File: src/rtl/dmem_arb_pkg.sv
`default_nettype none
// ============================================================================
// Module   : dmem_arb_pkg
// Purpose  : Shared types and constants for the data-memory arbiter.
//            owner_e is used both for the current bus owner and for the
//            port that most recently held the grant.
// Revision : 1.0 - initial release
// ============================================================================
package dmem_arb_pkg;

    typedef enum logic [1:0] {
        OWN_NONE = 2'd0,
        OWN_CORE = 2'd1,
        OWN_DBG  = 2'd2
    } owner_e;

    localparam int DMEM_ARB_MAX_BURST_DEFAULT = 4;

endpackage : dmem_arb_pkg
`default_nettype wire

File: src/rtl/dmem_arbiter.sv
`default_nettype none
// ============================================================================
// Module   : dmem_arbiter
// Purpose  : Two-port (core / debug-loader) arbiter in front of a single
//            data memory with combinational read data. Grants are decided
//            combinationally from registered {owner, last, cnt} state and the
//            live requests; a port holding the bus keeps it until it stops
//            requesting or, under contention, reaches MAX_BURST grants.
//            Read data is captured into the granted port's rdata register on
//            the grant edge and flagged with a one-cycle rvalid.
// Ports    : clk, rst (async, active-low)
//            c_req/c_we/c_addr/c_wdata/c_mask/c_load_ctrl  - core request
//            d_req/d_we/d_addr/d_wdata/d_mask/d_load_ctrl  - debug request
//            c_gnt, d_gnt                                  - grants
//            c_rvalid/c_rdata, d_rvalid/d_rdata            - read responses
//            mem_wr/mem_addr/mem_wdata/mem_mask/mem_load_ctrl, mem_rdata
// Revision : 1.0 - initial release
// ============================================================================
module dmem_arbiter
    import dmem_arb_pkg::*;
#(
    parameter int MAX_BURST = DMEM_ARB_MAX_BURST_DEFAULT
) (
    input  logic        clk,
    input  logic        rst,

    input  logic        c_req,
    input  logic        c_we,
    input  logic [31:0] c_addr,
    input  logic [31:0] c_wdata,
    input  logic [3:0]  c_mask,
    input  logic [2:0]  c_load_ctrl,

    input  logic        d_req,
    input  logic        d_we,
    input  logic [31:0] d_addr,
    input  logic [31:0] d_wdata,
    input  logic [3:0]  d_mask,
    input  logic [2:0]  d_load_ctrl,

    output logic        c_gnt,
    output logic        d_gnt,

    output logic        c_rvalid,
    output logic [31:0] c_rdata,
    output logic        d_rvalid,
    output logic [31:0] d_rdata,

    output logic        mem_wr,
    output logic [31:0] mem_addr,
    output logic [31:0] mem_wdata,
    output logic [3:0]  mem_mask,
    output logic [2:0]  mem_load_ctrl,
    input  logic [31:0] mem_rdata
);

    localparam logic [3:0] C_BURST_LIMIT = 4'(MAX_BURST);
    localparam logic [3:0] C_CNT_SAT     = 4'hF;

    owner_e     r_owner;
    owner_e     r_last;
    logic [3:0] r_cnt;

    owner_e     w_gnt_owner;

    // ------------------------------------------------------------------------
    // Grant decision and memory-side mux
    // ------------------------------------------------------------------------
    always_comb begin
        c_gnt         = 1'b0;
        d_gnt         = 1'b0;
        w_gnt_owner   = OWN_NONE;

        // Grants are forced low while reset is held, even though the reset
        // state (owner NONE) would otherwise grant a live requester.
        if (rst) begin
            unique case (r_owner)
                OWN_NONE: begin
                    if (c_req && d_req) begin
                        // Contention from idle: alternate away from last owner.
                        if (r_last == OWN_CORE) d_gnt = 1'b1;
                        else                    c_gnt = 1'b1;
                    end else begin
                        c_gnt = c_req;
                        d_gnt = d_req;
                    end
                end
                OWN_CORE: begin
                    if (c_req) begin
                        if (d_req && (r_cnt == C_BURST_LIMIT)) d_gnt = 1'b1;
                        else                                   c_gnt = 1'b1;
                    end else begin
                        d_gnt = d_req;
                    end
                end
                OWN_DBG: begin
                    if (d_req) begin
                        if (c_req && (r_cnt == C_BURST_LIMIT)) c_gnt = 1'b1;
                        else                                   d_gnt = 1'b1;
                    end else begin
                        c_gnt = c_req;
                    end
                end
                default: begin
                    c_gnt = 1'b0;
                    d_gnt = 1'b0;
                end
            endcase
        end

        if (c_gnt)      w_gnt_owner = OWN_CORE;
        else if (d_gnt) w_gnt_owner = OWN_DBG;

        // Core is the default source for the address path when idle.
        if (d_gnt) begin
            mem_addr      = d_addr;
            mem_wdata     = d_wdata;
            mem_mask      = d_mask;
            mem_load_ctrl = d_load_ctrl;
        end else begin
            mem_addr      = c_addr;
            mem_wdata     = c_wdata;
            mem_mask      = c_mask;
            mem_load_ctrl = c_load_ctrl;
        end

        mem_wr = (c_gnt & c_we) | (d_gnt & d_we);
    end

    // ------------------------------------------------------------------------
    // Arbitration state and registered read responses
    // ------------------------------------------------------------------------
    always_ff @(posedge clk or negedge rst) begin
        if (!rst) begin
            r_owner  <= OWN_NONE;
            r_last   <= OWN_DBG;
            r_cnt    <= 4'd0;
            c_rvalid <= 1'b0;
            d_rvalid <= 1'b0;
            c_rdata  <= 32'h0;
            d_rdata  <= 32'h0;
        end else begin
            c_rvalid <= c_gnt & ~c_we;
            d_rvalid <= d_gnt & ~d_we;
            if (c_gnt && !c_we) c_rdata <= mem_rdata;
            if (d_gnt && !d_we) d_rdata <= mem_rdata;

            if (w_gnt_owner != OWN_NONE) begin
                r_owner <= w_gnt_owner;
                r_last  <= w_gnt_owner;
                if (r_owner == w_gnt_owner) begin
                    if (r_cnt != C_CNT_SAT) r_cnt <= r_cnt + 4'd1;
                end else begin
                    r_cnt <= 4'd1;
                end
            end else begin
                r_owner <= OWN_NONE;
                r_cnt   <= 4'd0;
            end
        end
    end

endmodule : dmem_arbiter
`default_nettype wire

File: config.mk
export PLATFORM = ihp-sg13g2
export DESIGN_NAME = dmem_arbiter
export DESIGN_NICKNAME = d
export VERILOG_FILES = /design/src/rtl/dmem_arb_pkg.sv /design/src/rtl/dmem_arbiter.sv
export SDC_FILE = /design/constraint.sdc
export NUM_CORES = 1
export LEC_CHECK = 0
export ABC_CLOCK_PERIOD_IN_PS = 1750
export CORE_MARGIN = 20
export CORE_UTILIZATION = 40
export DETAILED_ROUTE_END_ITERATION = 10
export DONT_BUFFER_PORTS = 1
export GPL_ROUTABILITY_DRIVEN = 0
export GPL_TIMING_DRIVEN = 0
export PLACE_DENSITY = 0.59
export SETUP_SLACK_MARGIN = 0.15
export SYNTH_ARGS = -nofsm -noshare
export SYNTH_HDL_FRONTEND = slang
export SYNTH_SLANG_ARGS = --single-unit
File: constraint.sdc
create_clock -name clk -period 1.75 [get_ports clk]
set_input_delay 0.175 -clock clk [delete_from_list [all_inputs] [get_ports clk]]
set_output_delay 0.175 -clock clk [all_outputs]
set_load 0.005 [all_outputs]
File: ihp-sg13g2_excerpts/config.mk
# From ihp-sg13g2/config.mk (excerpt)
# The design's config.mk overrides what is set with ?=.
export DONT_USE_CELLS += \
sg13g2_lgcp_1 \
sg13g2_sighold \
sg13g2_slgcp_1 \
sg13g2_dfrbp_2
export IO_PLACER_V ?= Metal2
export IO_PLACER_H ?= Metal3
export CORE_MARGIN ?= 17.5
export PLACE_DENSITY ?= 0.65
export MIN_ROUTING_LAYER    ?= Metal2
export MAX_ROUTING_LAYER    ?= Metal5
File: ihp-sg13g2_excerpts/tech.lef
# From ihp-sg13g2/lef/sg13g2_tech.lef (excerpt)
LAYER Metal1
  TYPE ROUTING ;
  DIRECTION HORIZONTAL ;
  PITCH 0.42 ;
  WIDTH 0.16 ;
END Metal1
LAYER Metal2
  TYPE ROUTING ;
  DIRECTION VERTICAL ;
  PITCH 0.48 ;
  WIDTH 0.20 ;
END Metal2
LAYER Metal3
  TYPE ROUTING ;
  DIRECTION HORIZONTAL ;
  PITCH 0.42 ;
  WIDTH 0.20 ;
END Metal3
LAYER Metal4
  TYPE ROUTING ;
  DIRECTION VERTICAL ;
  PITCH 0.48 ;
  WIDTH 0.20 ;
END Metal4
LAYER Metal5
  TYPE ROUTING ;
  DIRECTION HORIZONTAL ;
  PITCH 0.42 ;
  WIDTH 0.20 ;
END Metal5
# From ihp-sg13g2/lef/sg13g2_stdcell.lef (excerpt)
SITE CoreSite
  CLASS CORE ;
  SIZE 0.48 BY 3.78 ;
END CoreSite
File: ihp-sg13g2_excerpts/setRC.tcl
# From ihp-sg13g2/setRC.tcl (excerpt)
# Resistance in kohm and capacitance in pF, per um of wire. Final timing uses extracted values instead.
set_layer_rc -layer Metal2 -resistance 2.53519E-03 -capacitance 1.69121E-04
set_layer_rc -layer Metal3 -resistance 1.54329E-03 -capacitance 1.82832E-04
set_layer_rc -layer Metal4 -resistance 6.31424E-04 -capacitance 1.66454E-04
set_layer_rc -layer Metal5 -resistance 6.84051E-04 -capacitance 8.57431E-05
set_wire_rc -signal -resistance 2.07259E-03 -capacitance 1.73072E-04
set_wire_rc -clock -resistance 2.48603E-03 -capacitance 1.44812E-04
File: ihp-sg13g2_excerpts/cells.lib
/* Excerpt of the cell library that the flow read, with its values unchanged. It holds, for a
   selection of cell families, the type with the most instances after synthesis of the first run.
   Some cells of the worst setup path after layout of the first run are included. Delay tables are
   given for some arcs of that path, cut to the rows and columns near its slews and loads. The other
   tables are samples, cut to their first index points. Everything else is left out. */
/* ihp-sg13g2/lib/sg13g2_stdcell_typ_1p20V_25C.lib */
library (sg13g2_stdcell_typ_1p20V_25C) {
  delay_model : table_lookup;
  capacitive_load_unit (1,pf);
  leakage_power_unit : "1pW";
  time_unit : "1ns";
  voltage_unit : "1V";
  nom_temperature : 25;
  nom_voltage : 1.2;
  operating_conditions (sg13g2_stdcell_typ_1p20V_25C) {
    process : 1;
    temperature : 25;
    voltage : 1.2;
  }
  lu_table_template (TIMING_DELAY_7x7ds1) {
    variable_1 : input_net_transition;
    variable_2 : total_output_net_capacitance;
  }
  power_lut_template (passive_POWER_7x1ds1) {
    variable_1 : input_transition_time;
  }
  cell (sg13g2_a21oi_1) {
    area : 9.072;
    cell_leakage_power : 114.477;
    pin (Y) {
      direction : "output";
      function : "!((A1*A2)+B1)";
    }
    pin (A1) {
      direction : "input";
      capacitance : 0.00301392;
      rise_capacitance : 0.00298592;
      fall_capacitance : 0.00304192;
    }
    pin (A2) {
      direction : "input";
      capacitance : 0.00304949;
      rise_capacitance : 0.00309582;
      fall_capacitance : 0.00300316;
    }
    pin (B1) {
      direction : "input";
      capacitance : 0.00287829;
      rise_capacitance : 0.0029488;
      fall_capacitance : 0.00280779;
    }
  }
  cell (sg13g2_a21oi_2) {
    area : 14.5152;
    pin (Y) {
      direction : "output";
      function : "!((A1*A2)+B1)";
      timing () {
        related_pin : "A1";
        timing_sense : negative_unate;
        timing_type : combinational;
        cell_fall (TIMING_DELAY_7x7ds1) {
          index_1 ("0.0186, 0.0966");
          index_2 ("0.001, 0.0468");
          values ( \
            "0.0360945, 0.133629", \
            "0.0637239, 0.17566" \
          );
        }
      }
    }
    pin (A1) {
      direction : "input";
      capacitance : 0.00581304;
      rise_capacitance : 0.00575811;
      fall_capacitance : 0.00586796;
    }
    pin (A2) {
      direction : "input";
      capacitance : 0.00608028;
      rise_capacitance : 0.00617136;
      fall_capacitance : 0.0059892;
    }
    pin (B1) {
      direction : "input";
      capacitance : 0.00564011;
      rise_capacitance : 0.00578165;
      fall_capacitance : 0.00549856;
    }
  }
  cell (sg13g2_buf_2) {
    area : 9.072;
    pin (X) {
      direction : "output";
      function : "A";
      timing () {
        related_pin : "A";
        timing_sense : positive_unate;
        timing_type : combinational;
        cell_rise (TIMING_DELAY_7x7ds1) {
          index_1 ("0.0186, 0.0966, 0.174");
          index_2 ("0.001, 0.0468, 0.078");
          values ( \
            "0.0560683, 0.126202, 0.169967", \
            "0.0935084, 0.164723, 0.20844", \
            "0.117733, 0.190429, 0.234213" \
          );
        }
      }
    }
    pin (A) {
      direction : "input";
      capacitance : 0.00261926;
      rise_capacitance : 0.002663;
      fall_capacitance : 0.00257552;
    }
  }
  cell (sg13g2_dfrbpq_1) {
    area : 48.9888;
    cell_leakage_power : 510.516;
    pin (Q) {
      direction : "output";
      function : "IQ";
    }
    pin (CLK) {
      direction : "input";
      capacitance : 0.00276968;
      rise_capacitance : 0.00296935;
      fall_capacitance : 0.00253673;
      internal_power () {
        rise_power (passive_POWER_7x1ds1) {
          index_1 ("0.0186, 0.0966, 0.174");
          values ( \
            "0.0110468, 0.0106605, 0.0106869" \
          );
        }
      }
    }
    pin (D) {
      direction : "input";
      capacitance : 0.00141962;
      rise_capacitance : 0.00140953;
      fall_capacitance : 0.00142972;
    }
    pin (RESET_B) {
      direction : "input";
      capacitance : 0.00508666;
      rise_capacitance : 0.00509659;
      fall_capacitance : 0.00507838;
    }
    ff (IQ,IQN) {
      clear : "RESET_B'";
      clocked_on : "CLK";
      next_state : "D";
    }
  }
  cell (sg13g2_dfrbpq_2) {
    area : 50.8032;
    pin (Q) {
      direction : "output";
      function : "IQ";
      timing () {
        related_pin : "CLK";
        timing_sense : non_unate;
        timing_type : rising_edge;
        cell_rise (TIMING_DELAY_7x7ds1) {
          index_1 ("0.0186, 0.0966");
          index_2 ("0.001, 0.0468");
          values ( \
            "0.167479, 0.239245", \
            "0.205028, 0.276785" \
          );
        }
      }
    }
    pin (CLK) {
      direction : "input";
      capacitance : 0.00277906;
      rise_capacitance : 0.00297907;
      fall_capacitance : 0.00254571;
    }
    pin (D) {
      direction : "input";
      capacitance : 0.00142328;
      rise_capacitance : 0.00141333;
      fall_capacitance : 0.00143324;
    }
    pin (RESET_B) {
      direction : "input";
      capacitance : 0.00513072;
      rise_capacitance : 0.00514108;
      fall_capacitance : 0.00512209;
    }
    ff (IQ,IQN) {
      clear : "RESET_B'";
      clocked_on : "CLK";
      next_state : "D";
    }
  }
  cell (sg13g2_mux2_1) {
    area : 18.144;
    cell_leakage_power : 246.339;
    pin (X) {
      direction : "output";
      function : "(!S*A0)+(S*A1)";
    }
    pin (A0) {
      direction : "input";
      capacitance : 0.00278055;
      rise_capacitance : 0.00282301;
      fall_capacitance : 0.00273808;
    }
    pin (A1) {
      direction : "input";
      capacitance : 0.00288461;
      rise_capacitance : 0.0029269;
      fall_capacitance : 0.00284232;
    }
    pin (S) {
      direction : "input";
      capacitance : 0.00505031;
      rise_capacitance : 0.00509659;
      fall_capacitance : 0.00500403;
    }
  }
  cell (sg13g2_nor2b_2) {
    area : 12.7008;
    pin (Y) {
      direction : "output";
      function : "!(A+!B_N)";
      timing () {
        related_pin : "B_N";
        timing_sense : positive_unate;
        timing_type : combinational;
        cell_rise (TIMING_DELAY_7x7ds1) {
          index_1 ("0.0186, 0.0966");
          index_2 ("0.001, 0.0468");
          values ( \
            "0.0785573, 0.213982", \
            "0.116584, 0.252127" \
          );
        }
      }
    }
    pin (A) {
      direction : "input";
      capacitance : 0.00567165;
      rise_capacitance : 0.00582798;
      fall_capacitance : 0.00551533;
    }
    pin (B_N) {
      direction : "input";
      capacitance : 0.00268047;
      rise_capacitance : 0.00272502;
      fall_capacitance : 0.00263592;
    }
  }
}
The excerpt's cells in the synthesized netlist of the first run:

Instances and area
* mux2_1: number 135, area 2449.4 µm²
* dfrbpq_1: number 74, area 3625.2 µm²
* a21oi_1: number 8, area 72.6 µm²
* buf_2: number 7, area 63.5 µm²
* nor2b_2: number 2, area 25.4 µm²
* other types (19): number 46, area 509.8 µm²
* total: number 272, area 6745.9 µm²

Worst setup path after layout of the first run, arc by arc:

With extracted wires. A load is pins plus wire; the timer also models wire resistance, so a delay can differ from the table's value at that load.

* path type: register to output
* launch clock arrival: 0.3238 ns

Arc by arc
* dfrbpq_2: arc CLK -> Q, transitions rise -> rise, input wire delay 0.0000 ns, input transition 0.0333 ns, load capacitance 0.0096 pF, cell delay 0.1881 ns, arrival at the output 0.5118 ns
* nor2b_2: arc B_N -> Y, transitions rise -> rise, input wire delay 0.0001 ns, input transition 0.0341 ns, load capacitance 0.0165 pF, cell delay 0.1318 ns, arrival at the output 0.6437 ns
* a21oi_2: arc A1 -> Y, transitions rise -> fall, input wire delay 0.0003 ns, input transition 0.0860 ns, load capacitance 0.0080 pF, cell delay 0.0766 ns, arrival at the output 0.7206 ns
* nor4_2: arc B -> Y, transitions fall -> rise, input wire delay 0.0001 ns, input transition 0.0526 ns, load capacitance 0.0092 pF, cell delay 0.1666 ns, arrival at the output 0.8873 ns
* buf_2: arc A -> X, transitions rise -> rise, input wire delay 0.0001 ns, input transition 0.1393 ns, load capacitance 0.0135 pF, cell delay 0.1265 ns, arrival at the output 1.0138 ns
* buf_8: arc A -> X, transitions rise -> rise, input wire delay 0.0001 ns, input transition 0.0423 ns, load capacitance 0.0309 pF, cell delay 0.0789 ns, arrival at the output 1.0928 ns
* buf_8: arc A -> X, transitions rise -> rise, input wire delay 0.0006 ns, input transition 0.0290 ns, load capacitance 0.0190 pF, cell delay 0.0679 ns, arrival at the output 1.1613 ns
* buf_16: arc A -> X, transitions rise -> rise, input wire delay 0.0002 ns, input transition 0.0231 ns, load capacitance 0.0422 pF, cell delay 0.0661 ns, arrival at the output 1.2277 ns
* buf_16: arc A -> X, transitions rise -> rise, input wire delay 0.0007 ns, input transition 0.0242 ns, load capacitance 0.0501 pF, cell delay 0.0682 ns, arrival at the output 1.2966 ns
* mux2_1: arc S -> X, transitions rise -> fall, input wire delay 0.0005 ns, input transition 0.0260 ns, load capacitance 0.0109 pF, cell delay 0.1708 ns, arrival at the output 1.4679 ns

* data arrival time: 1.4680 ns
* required time: 1.5750 ns
* slack: 0.1070 ns

==> run metrics, run 1 <==
Period Utilization, post-route=93.89%; CTS tree=built; Vias/cell=between 6 and 7; Hold Crit Class=in2reg; Synth Instances=between 200 and 300; Area after DPL=6833 um2; TNS Setup=0 ps; crit-path leading delay family=buffers and inverters; Die Y=between 150 and 200 um; Seq/Total Area, Yosys=53.74%; Worst path slowest cell=dfrbpq_2; core footprint=16170 um2; Synth Register Bits=74; ANT cells=0; RSZ-0062 raised after global routing=yes; Startpoint Class=register; synth warn=1; count of unique library cells instantiated by Yosys=24; CTS Root Cell=buf_4; Final setup viols=0; Slew Limit Fails=0; initial antenna violation count=0; first-pass GRT wire length=roughly 26000 um; Synth top cells by count=mux2_1 (135), dfrbpq_1 (74), a21oi_1 (8), buf_2 (7), nand2_1 (7); Worst Clk Skew=11.32 ps; total CTS buffers=17; share of cells above drive strength 1=about a fifth; Final Hold Viols=0; GRT overflow=0; standard-cell rows=33; htree depth=4; Power Density=approximately 570 nW/um2; Final ANT Viol Nets=0; vias=roughly 2500; Sink Count=74; Fmax achieved=between 600 and 700 MHz; Peak VDD IR=between 3 and 4 mV; status=finished with violations; Synth Net Count=about 450; max_cap viols=0; Slew headroom=between 80% and 90%; worst skew pair latency=between 300 and 400 ps; Worst Tran Pin Value=between 400 and 500 ps; pins over their fanout limit=1; CP required=between 1500 and 2000 ps; vias in the first global route=around 2700; post-route minimum period=between 1500 and 2000 ps; DR DRC count=0; Buf+Inv Stages, Crit Path=5; die area=just under 30000 um2; Synth area leaders=dfrbpq_1 (54%), mux2_1 (36%), buf_8 (1.4%); GRT Resource Usage Total=approximately 8.5%; post-synth top area share=between 50% and 60%; Mapped Area=roughly 6700 um2; WS Path Type=reg2out; crit path capture type=output pin; failing checks=fanout limit; Top-Level Pins=320; die width=roughly 170 um; largest net degree at the start of global routing=46; Mapped Avg Cell Area=about 25 um2; Post-synth top flop=dfrbpq_1; total leakage power=0.5571 uW; Pre-antenna DRT Iters=4; critical path arrival=around 1500 ps; initial core utilization=a little over two fifths; Final Util=between 50% and 60%; P&R area growth vs syn=27.97%; Cells after DPL=284; count leader, synth=mux2_1; PortBufs=0; fin cells=~370; post-synth top area cell=dfrbpq_1; Initial DRC Count=slightly below 90; critical path, cell by cell=nor2b_2 > a21oi_2 > nor4_2 > buf_2 > buf_8 > buf_8 > buf_16 > buf_16 > mux2_1; routed len/inst=51.28 um; HPWL after detailed placement=14790 um; overall power=~4900 uW; final wirelength=about 19000 um; maximum clock path buffer count=2; post-route cell area=~8600 um2; Final #Nets=550; maximum fanout along the worst path=8; Max stage delay on crit path=190 ps; Worst-path clk slew=30 ps; Tapcells=0
## path summary, 6_finish.rpt
check                      startpoint  slack, ps      endpoint  depth (start not counted)
setup / recovery             r_cnt[2]        110  mem_addr[25]                          9
hold / removal                  c_req         30    r_owner[0]                          2
setup reg to reg             r_cnt[2]        150   c_rdata[10]                          9
hold reg to reg             r_last[1]        310     r_last[1]                          2
max in group asynchronous         rst        600    d_rdata[2]                          4
min in group asynchronous         rst        490   d_rdata[15]                          2
## area by class of cell
class | instances | area [um2]
inverters | 4 | 21.77
multi-input cells | 178 | 2898
clock buffers | 17 | 391.9
fillers | 817 | 7533
clock inverters | 6 | 32.66
repair buffers | 79 | 1323
flip-flops and latches | 74 | 3638
plain buffers | 16 | 328.4
## layout by cell type, fill, tap and decap left out, types with 2 or more instances in the layout
cell type	count
buf_16	9
dfrbpq_1	67
inv_1	10
buf_1	20
nor2b_2	3
dlygate4sd3_1	35
nor4_2	2
buf_8	31
nand2_1	7
buf_2	11
mux2_1	135
a21oi_2	2
and4_1	3
o21ai_1	2
dfrbpq_2	7
a21oi_1	6
nor2_1	5
buf_4	6
nand3_1	5
## worst register-to-register path: stages, from the launching register on
cell,delay [ps]
dfrbpq_2,190
nor2b_2,90
buf_2,100
and4_1,100
nor4_2,370
nor2b_2,220
buf_8,110
buf_16,80
buf_16,70
mux2_1,150
## routing by layer
| metal | track usage, % | wire [um] | vias to the layer above |
|---|---|---|---|
| Metal3 | 14.19 | 8986 | 41 |
| Metal1 | - | - | 1252 |
| Metal5 | 0 | 0 | - |
| Metal2 | 20.56 | 9955 | 1205 |
| Metal4 | 0.1755 | 237 | 0 |
## where the power goes
part | switching [uW] | internal, uW | total (uW)
logic | 228 | 473 | 701
clock network | 453 | 698 | 1150
registers | 239 | 2850 | 3090
total | 920 | 4020 | 4940
## through the flow
stage	hold slack, ps	worst slack [ps]
after floorplan	272.0	469.3
after CTS	-28.28	135.5
final	27.50	107.0
after global routing	31.89	23.39
after detailed placement	305.7	-241.3
after global placement	305.8	180.4
## what timing repair did
action                     CTS  global route
hold buffers                34             1
gates resized for setup     53            25
gates cloned                 0             0
setup buffers               13             5
setup endpoints to repair  122           124
hold endpoints to repair   109             2
pin swaps                    7             3
## logic make-up after synthesis
| family | after synthesis | synth area share [%] |
|---|---|---|
| multiplexers | 135 | 36.31 |
| flip-flops | 74 | 53.74 |
| buffers and inverters | 20 | 3.523 |
| AND/OR/NAND/NOR | 31 | 4.734 |
| AO/OA/AOI/OAI | 12 | 1.694 |
## sequential cells by signal, summed over array words and instances, names as in the netlist
signal    flops
r_last        2
c_rvalid      1
d_rvalid      1
r_cnt         4
d_rdata      32
c_rdata      32
r_owner       2
(Power assumes the default switching activity.)
==> inputs of run 2 (changes only) <==
- ABC_CLOCK_PERIOD_IN_PS: 1750 -> 2100
- CORE_MARGIN: 20 -> 24
- CTS_BUF_LIST: unset -> sg13g2_buf_8
- clock period: 1.75 -> 2.1 ns (I/O delays scaled with it)
==> run 2 against run 1 <==
The run still ends with fanout limit unresolved. Sequential share of layout area is 7.4 points higher. Hold slack improved by 63 ps. Clock skew down 4.1 ps. Sequential cell count stayed put. Clock power shrank 16%. Total power decreased by 19%. Count of clock-buffer cells in the layout is the same. Worst setup slack better by 130 ps. Critical path depth down 2.
==> run metrics, run 2 (same netlist as run 1, synthesis figures left out) <==
status=finished with violations; failing checks=fanout limit; GRT Resource Usage Total=between 8 and 9%; fin cells=310; Peak VDD IR=approximately 3.5 mV; R2R depth=9; Fmax achieved=around 540 MHz; Register Area=roughly 3600 um2; total CTS buffers=17; Pre-antenna DRT Iters=4; Final setup viols=0; post-route minimum period=roughly 1900 ps; routed len/inst=approximately 63 um; Period Utilization, post-route=a little under 90%; CTS tree=built; Vias/cell=approximately 7.3; Fill cells=approximately 890; worst skew pair latency=between 200 and 250 ps; Slew Limit Fails=0; Tapcells=0; final wirelength=19570 um; Final ANT Viol Nets=0; RSZ-0062 raised after global routing=yes; initial core utilization=roughly two fifths; WS Path Type=reg2out; total leakage power=just over 0.6 uW; first-pass GRT wire length=25950 um; die width=approximately 180 um; Reg2Reg Launch Point=r_cnt[2]; maximum fanout along the worst path=8; multi-input logic area=approximately 2900 um2; commonest non-fill, non-tap cells in the layout=mux2_1 (135), dfrbpq_1 (74), buf_8 (21); maximum clock path buffer count=2; Startpoint Class=register; crit path capture type=output pin; Initial DRC Count=94; P&R area growth vs syn=8.472%; vias in the first global route=roughly 2600; Worst Tran Pin Value=438.9 ps; largest net degree at the start of global routing=slightly below 80; PortBufs=0; Sink Count=between 70 and 80; pins over their fanout limit=1; vias=about 2300; Final #Nets=approximately 490; most common cell after layout, fill and taps aside=mux2_1; reg2reg setup slack=~290 ps; GRT overflow=0; HPWL after detailed placement=about 17000 um; CP required=approximately 1900 ps; core footprint=roughly 16000 um2; die area=around 32000 um2; initial antenna violation count=0; Worst-path clk slew=30 ps; Top-Level Pins=between 300 and 400; share of cells above drive strength 1=13.87%; Worst Clk Skew=about 7.2 ps; critical path arrival=approximately 1700 ps; Die Y=roughly 180 um; CTS Root Cell=buf_8; hold buffer count at CTS=0; biggest regs=c_rdata (32), d_rdata (32), r_cnt (4); max_cap viols=0; Final Hold Viols=0; standard-cell rows=33; Slew headroom=roughly 82%; ANT cells=0; htree depth=4; Hold Crit Class=in2async; TNS Setup=0 ps; Cells after DPL=approximately 280; Final Util=45.26%; Power Density=around 550 nW/um2; r2r endpoint=d_rdata[28]; DR DRC count=0
run 2: area by class of cell:
| cell class | instances | share of cell area (%) |
|---|---|---|
| flip-flops and latches | 74 | 49.54 |
| multi-input cells | 178 | 39.40 |
| clock buffers | 17 | 5.480 |
| plain buffers | 16 | 3.025 |
| repair buffers | 15 | 1.810 |
| clock inverters | 6 | 0.4463 |
| inverters | 4 | 0.2975 |
run 2: stage by stage:
stage / hold slack (ps) / total power [uW] / instance area [um2] / setup slack (ps)
finish: 90.72 / 3995 / 7317 / 240.7
global route: 79.89 / 4149 / 7317 / 98.80
floorplan: 290.2 / 2864 / 6746 / 784.3
global placement: 306.6 / 3041 / 6746 / 513.4
detailed placement: 307.0 / 3055 / 6833 / 179.8
CTS: 101.9 / 4035 / 7279 / 190.7
run 2: layer usage:
metal | vias to the layer above | routed length, um | part of all wire (%) | GRT usage, %
Metal5 | - | 7 | 0.036 | 0
Metal4 | 2 | 14 | 0.072 | 0
Metal3 | 10 | 10080 | 52 | 14.47
Metal2 | 1135 | 9470 | 48 | 17.99
Metal1 | 1129 | - | - | -
run 2: report_power, final:
part           switching, uW  internal (uW)
Clock                    370            596
Sequential               210           2380
Combinational            148            293
Total                    728           3270
run 2: how the worst max path moves through the flow:
stage | cells after the start | startpoint | slack [ps] | endpoint
floorplan | 6 | r_cnt[2] | 780 | mem_addr[0]
global placement | 6 | r_cnt[2] | 510 | mem_addr[27]
detailed placement | 8 | r_cnt[2] | 180 | mem_addr[27]
CTS | 8 | r_cnt[2] | 190 | c_rdata[8]
global route | 7 | r_cnt[2] | 100 | mem_wdata[3]
finish | 7 | r_cnt[2] | 240 | mem_wdata[7]
run 2: what timing repair did:
action                     CTS  global route
pin swaps                    1             2
hold endpoints to repair     0             0
setup endpoints to repair   23            35
setup buffers                1             0
gates resized for setup      3             7
run 2: worst max-delay path, stage by stage (launching register included):
cell,delay [ps]
dfrbpq_1,210
nor2b_2,180
a21oi_1,110
nor4_2,200
buf_1,150
buf_1,120
buf_1,200
mux2_1,240
==> inputs of run 3 (changes only) <==
--- a/config.mk
+++ b/config.mk
@@ -15,3 +15,3 @@
 export GPL_TIMING_DRIVEN = 0
-export PLACE_DENSITY = 0.59
+export PLACE_DENSITY = 0.64
 export SETUP_SLACK_MARGIN = 0.15
==> constraint.sdc (replaced) <==
create_clock -name clk -period 2.1 [get_ports clk]
set_input_delay 0 -clock clk [delete_from_list [all_inputs] [get_ports clk]]
set_output_delay 0 -clock clk [all_outputs]
set_load 0.005 [all_outputs]
==> run 3 against run 2 <==
The run ends with hold timing, fanout limit unresolved. Fmax is 0.81% lower. Clock power rose by 1%. Combinational power increased by 18%. Register-to-register slack worse by 60 ps. Count of clock-buffer cells in the layout unchanged. Sequential share of layout area down 4.4 points. Non-clock buffer count rose by 44. Hold slack lost 210 ps. Critical path depth up 1.
==> run metrics, run 3 (same netlist as run 1, synthesis figures left out) <==
status=finished with violations; failing checks=hold timing, fanout limit; crit path capture type=register; Clock power frac=a little under a quarter; P&R area growth vs syn=19.04%; Final Hold Viols=11; final hold slack=-120.8 ps; maximum clock path buffer count=2; vias in the first global route=2760; Pre-antenna DRT Iters=4; Pint=between 3000 and 4000 uW; commonest non-fill, non-tap cells in the layout=mux2_1 (135), dfrbpq_1 (74), dlygate4sd3_1 (42); Final ANT Viol Nets=0; total leakage power=about 0.58 uW; Tapcells=0; Worst Clk Skew=9.891 ps; GRT overflow=0; RSZ-0062 raised after global routing=yes; max_cap viols=0; htree depth=4; Top-Level Pins=320; die area=~32000 um2; WS Path Type=reg2reg; share of cells above drive strength 1=between 10% and 20%; Peak VDD IR=4.299 mV; CTS tree=built; Startpoint Class=register; vias=~2500; Fill cells=about 840; Die Y=approximately 180 um; post-route minimum period=approximately 1900 ps; final wirelength=roughly 21000 um; HPWL after detailed placement=16600 um; Vias/cell=7.068; Slew headroom=approximately 76%; standard-cell rows=33; total net switching power=about 780 uW; Final #Nets=530; total CTS buffers=17; critical path arrival=between 1500 and 2000 ps; CTS Root Cell=buf_8; Worst-path clk slew=approximately 30 ps; first-pass GRT wire length=around 27000 um; maximum fanout along the worst path=8; routed len/inst=a little under 60 um; Final setup viols=0; Period Utilization, post-route=89.26%; ANT cells=0; CP required=2200 ps; combinational power share=12.7%; die width=approximately 180 um; worst skew pair latency=230 ps; largest net degree at the start of global routing=a little under 80; TNS Setup=0 ps; core footprint=roughly 16000 um2; sequential power share=between 60% and 70%; Power Density=a little over 500 nW/um2; PortBufs=0; Initial DRC Count=84; pins over their fanout limit=3; Sink Count=74; most common cell after layout, fill and taps aside=mux2_1; DR DRC count=0; Fmax achieved=533.5 MHz; initial core utilization=between 40% and 50%; switching share of power=a little under a fifth; overall power=between 4000 and 5000 uW; Hold Crit Class=in2async; initial antenna violation count=0; Slew Limit Fails=0; biggest regs=c_rdata (32), d_rdata (32), r_cnt (4); GRT Resource Usage Total=under 10%; Worst Tran Pin Value=about 610 ps
## run 3: worst paths after layout
| path | from | slack, ps | endpoint | cells after the start |
|---|---|---|---|---|
| max | r_cnt[2] | 230 | c_rdata[29] | 8 |
| min | rst | -120 | r_cnt[3] | 0 |
| max reg2reg | r_cnt[2] | 230 | c_rdata[29] | 8 |
| min reg2reg | r_last[1] | 320 | r_last[1] | 2 |
| max in group asynchronous | rst | 1190 | c_rdata[4] | 2 |
| min in group clk | rst | -20 | r_owner[0] | 2 |
## run 3: per-layer routing
metal   up-vias  track usage (%)  wire length (um)
Metal2     1259            20.17             10730
Metal1     1206                -                 -
Metal5        -                0                 0
Metal4        0                0               359
Metal3       37            14.08              9972
## run 3: through the flow
| stage | cells | util [%] | instance area, um2 | worst slack, ps |
|---|---|---|---|---|
| final | 354 | 49.67 | 8031 | 225.5 |
| after global routing | 354 | 49.67 | 8031 | 94.76 |
| after CTS | 340 | 48.46 | 7835 | 174.9 |
| after detailed placement | 281 | 42.13 | 6811 | 219.5 |
| after global placement | 272 | 41.73 | 6746 | 538.3 |
| after floorplan | 272 | - | 6746 | 821.9 |
## run 3: timing repair
action | CTS | global route
gates resized for setup | 1 | 1
endpoints found under the setup margin | 1 | 37
hold buffers | 36 | 7
endpoints found under the hold margin | 142 | 64
setup buffers | 0 | 2
pin swaps | 0 | 2
## run 3: layout make-up
type                    count  area, um2  area share, %
multi-input cells         178       2883          35.90
clock inverters             6      32.66         0.4067
repair buffers             59      851.0          10.60
plain buffers              16      215.9          2.689
flip-flops and latches     74       3625          45.14
inverters                   4      21.77         0.2711
clock buffers              17      401.0          4.993
## run 3: worst max-delay path, stage by stage (launching register included)
cell	delay, ps
dfrbpq_1	220
nor2b_2	190
a21oi_1	110
nor4_2	400
nor2b_2	220
buf_8	100
buf_8	70
buf_1	210
mux2_1	220
## run 3: power by group through the flow
stage          clock, uW  sequential (uW)  combinational [uW]
2_1_floorplan          0             2490                 369
3_3_place_gp           0             2620                 419
3_5_place_dp           0             2620                 433
4_1_cts              985             2600                 485
5_1_grt             1050             2630                 563
6_report             979             2590                 521
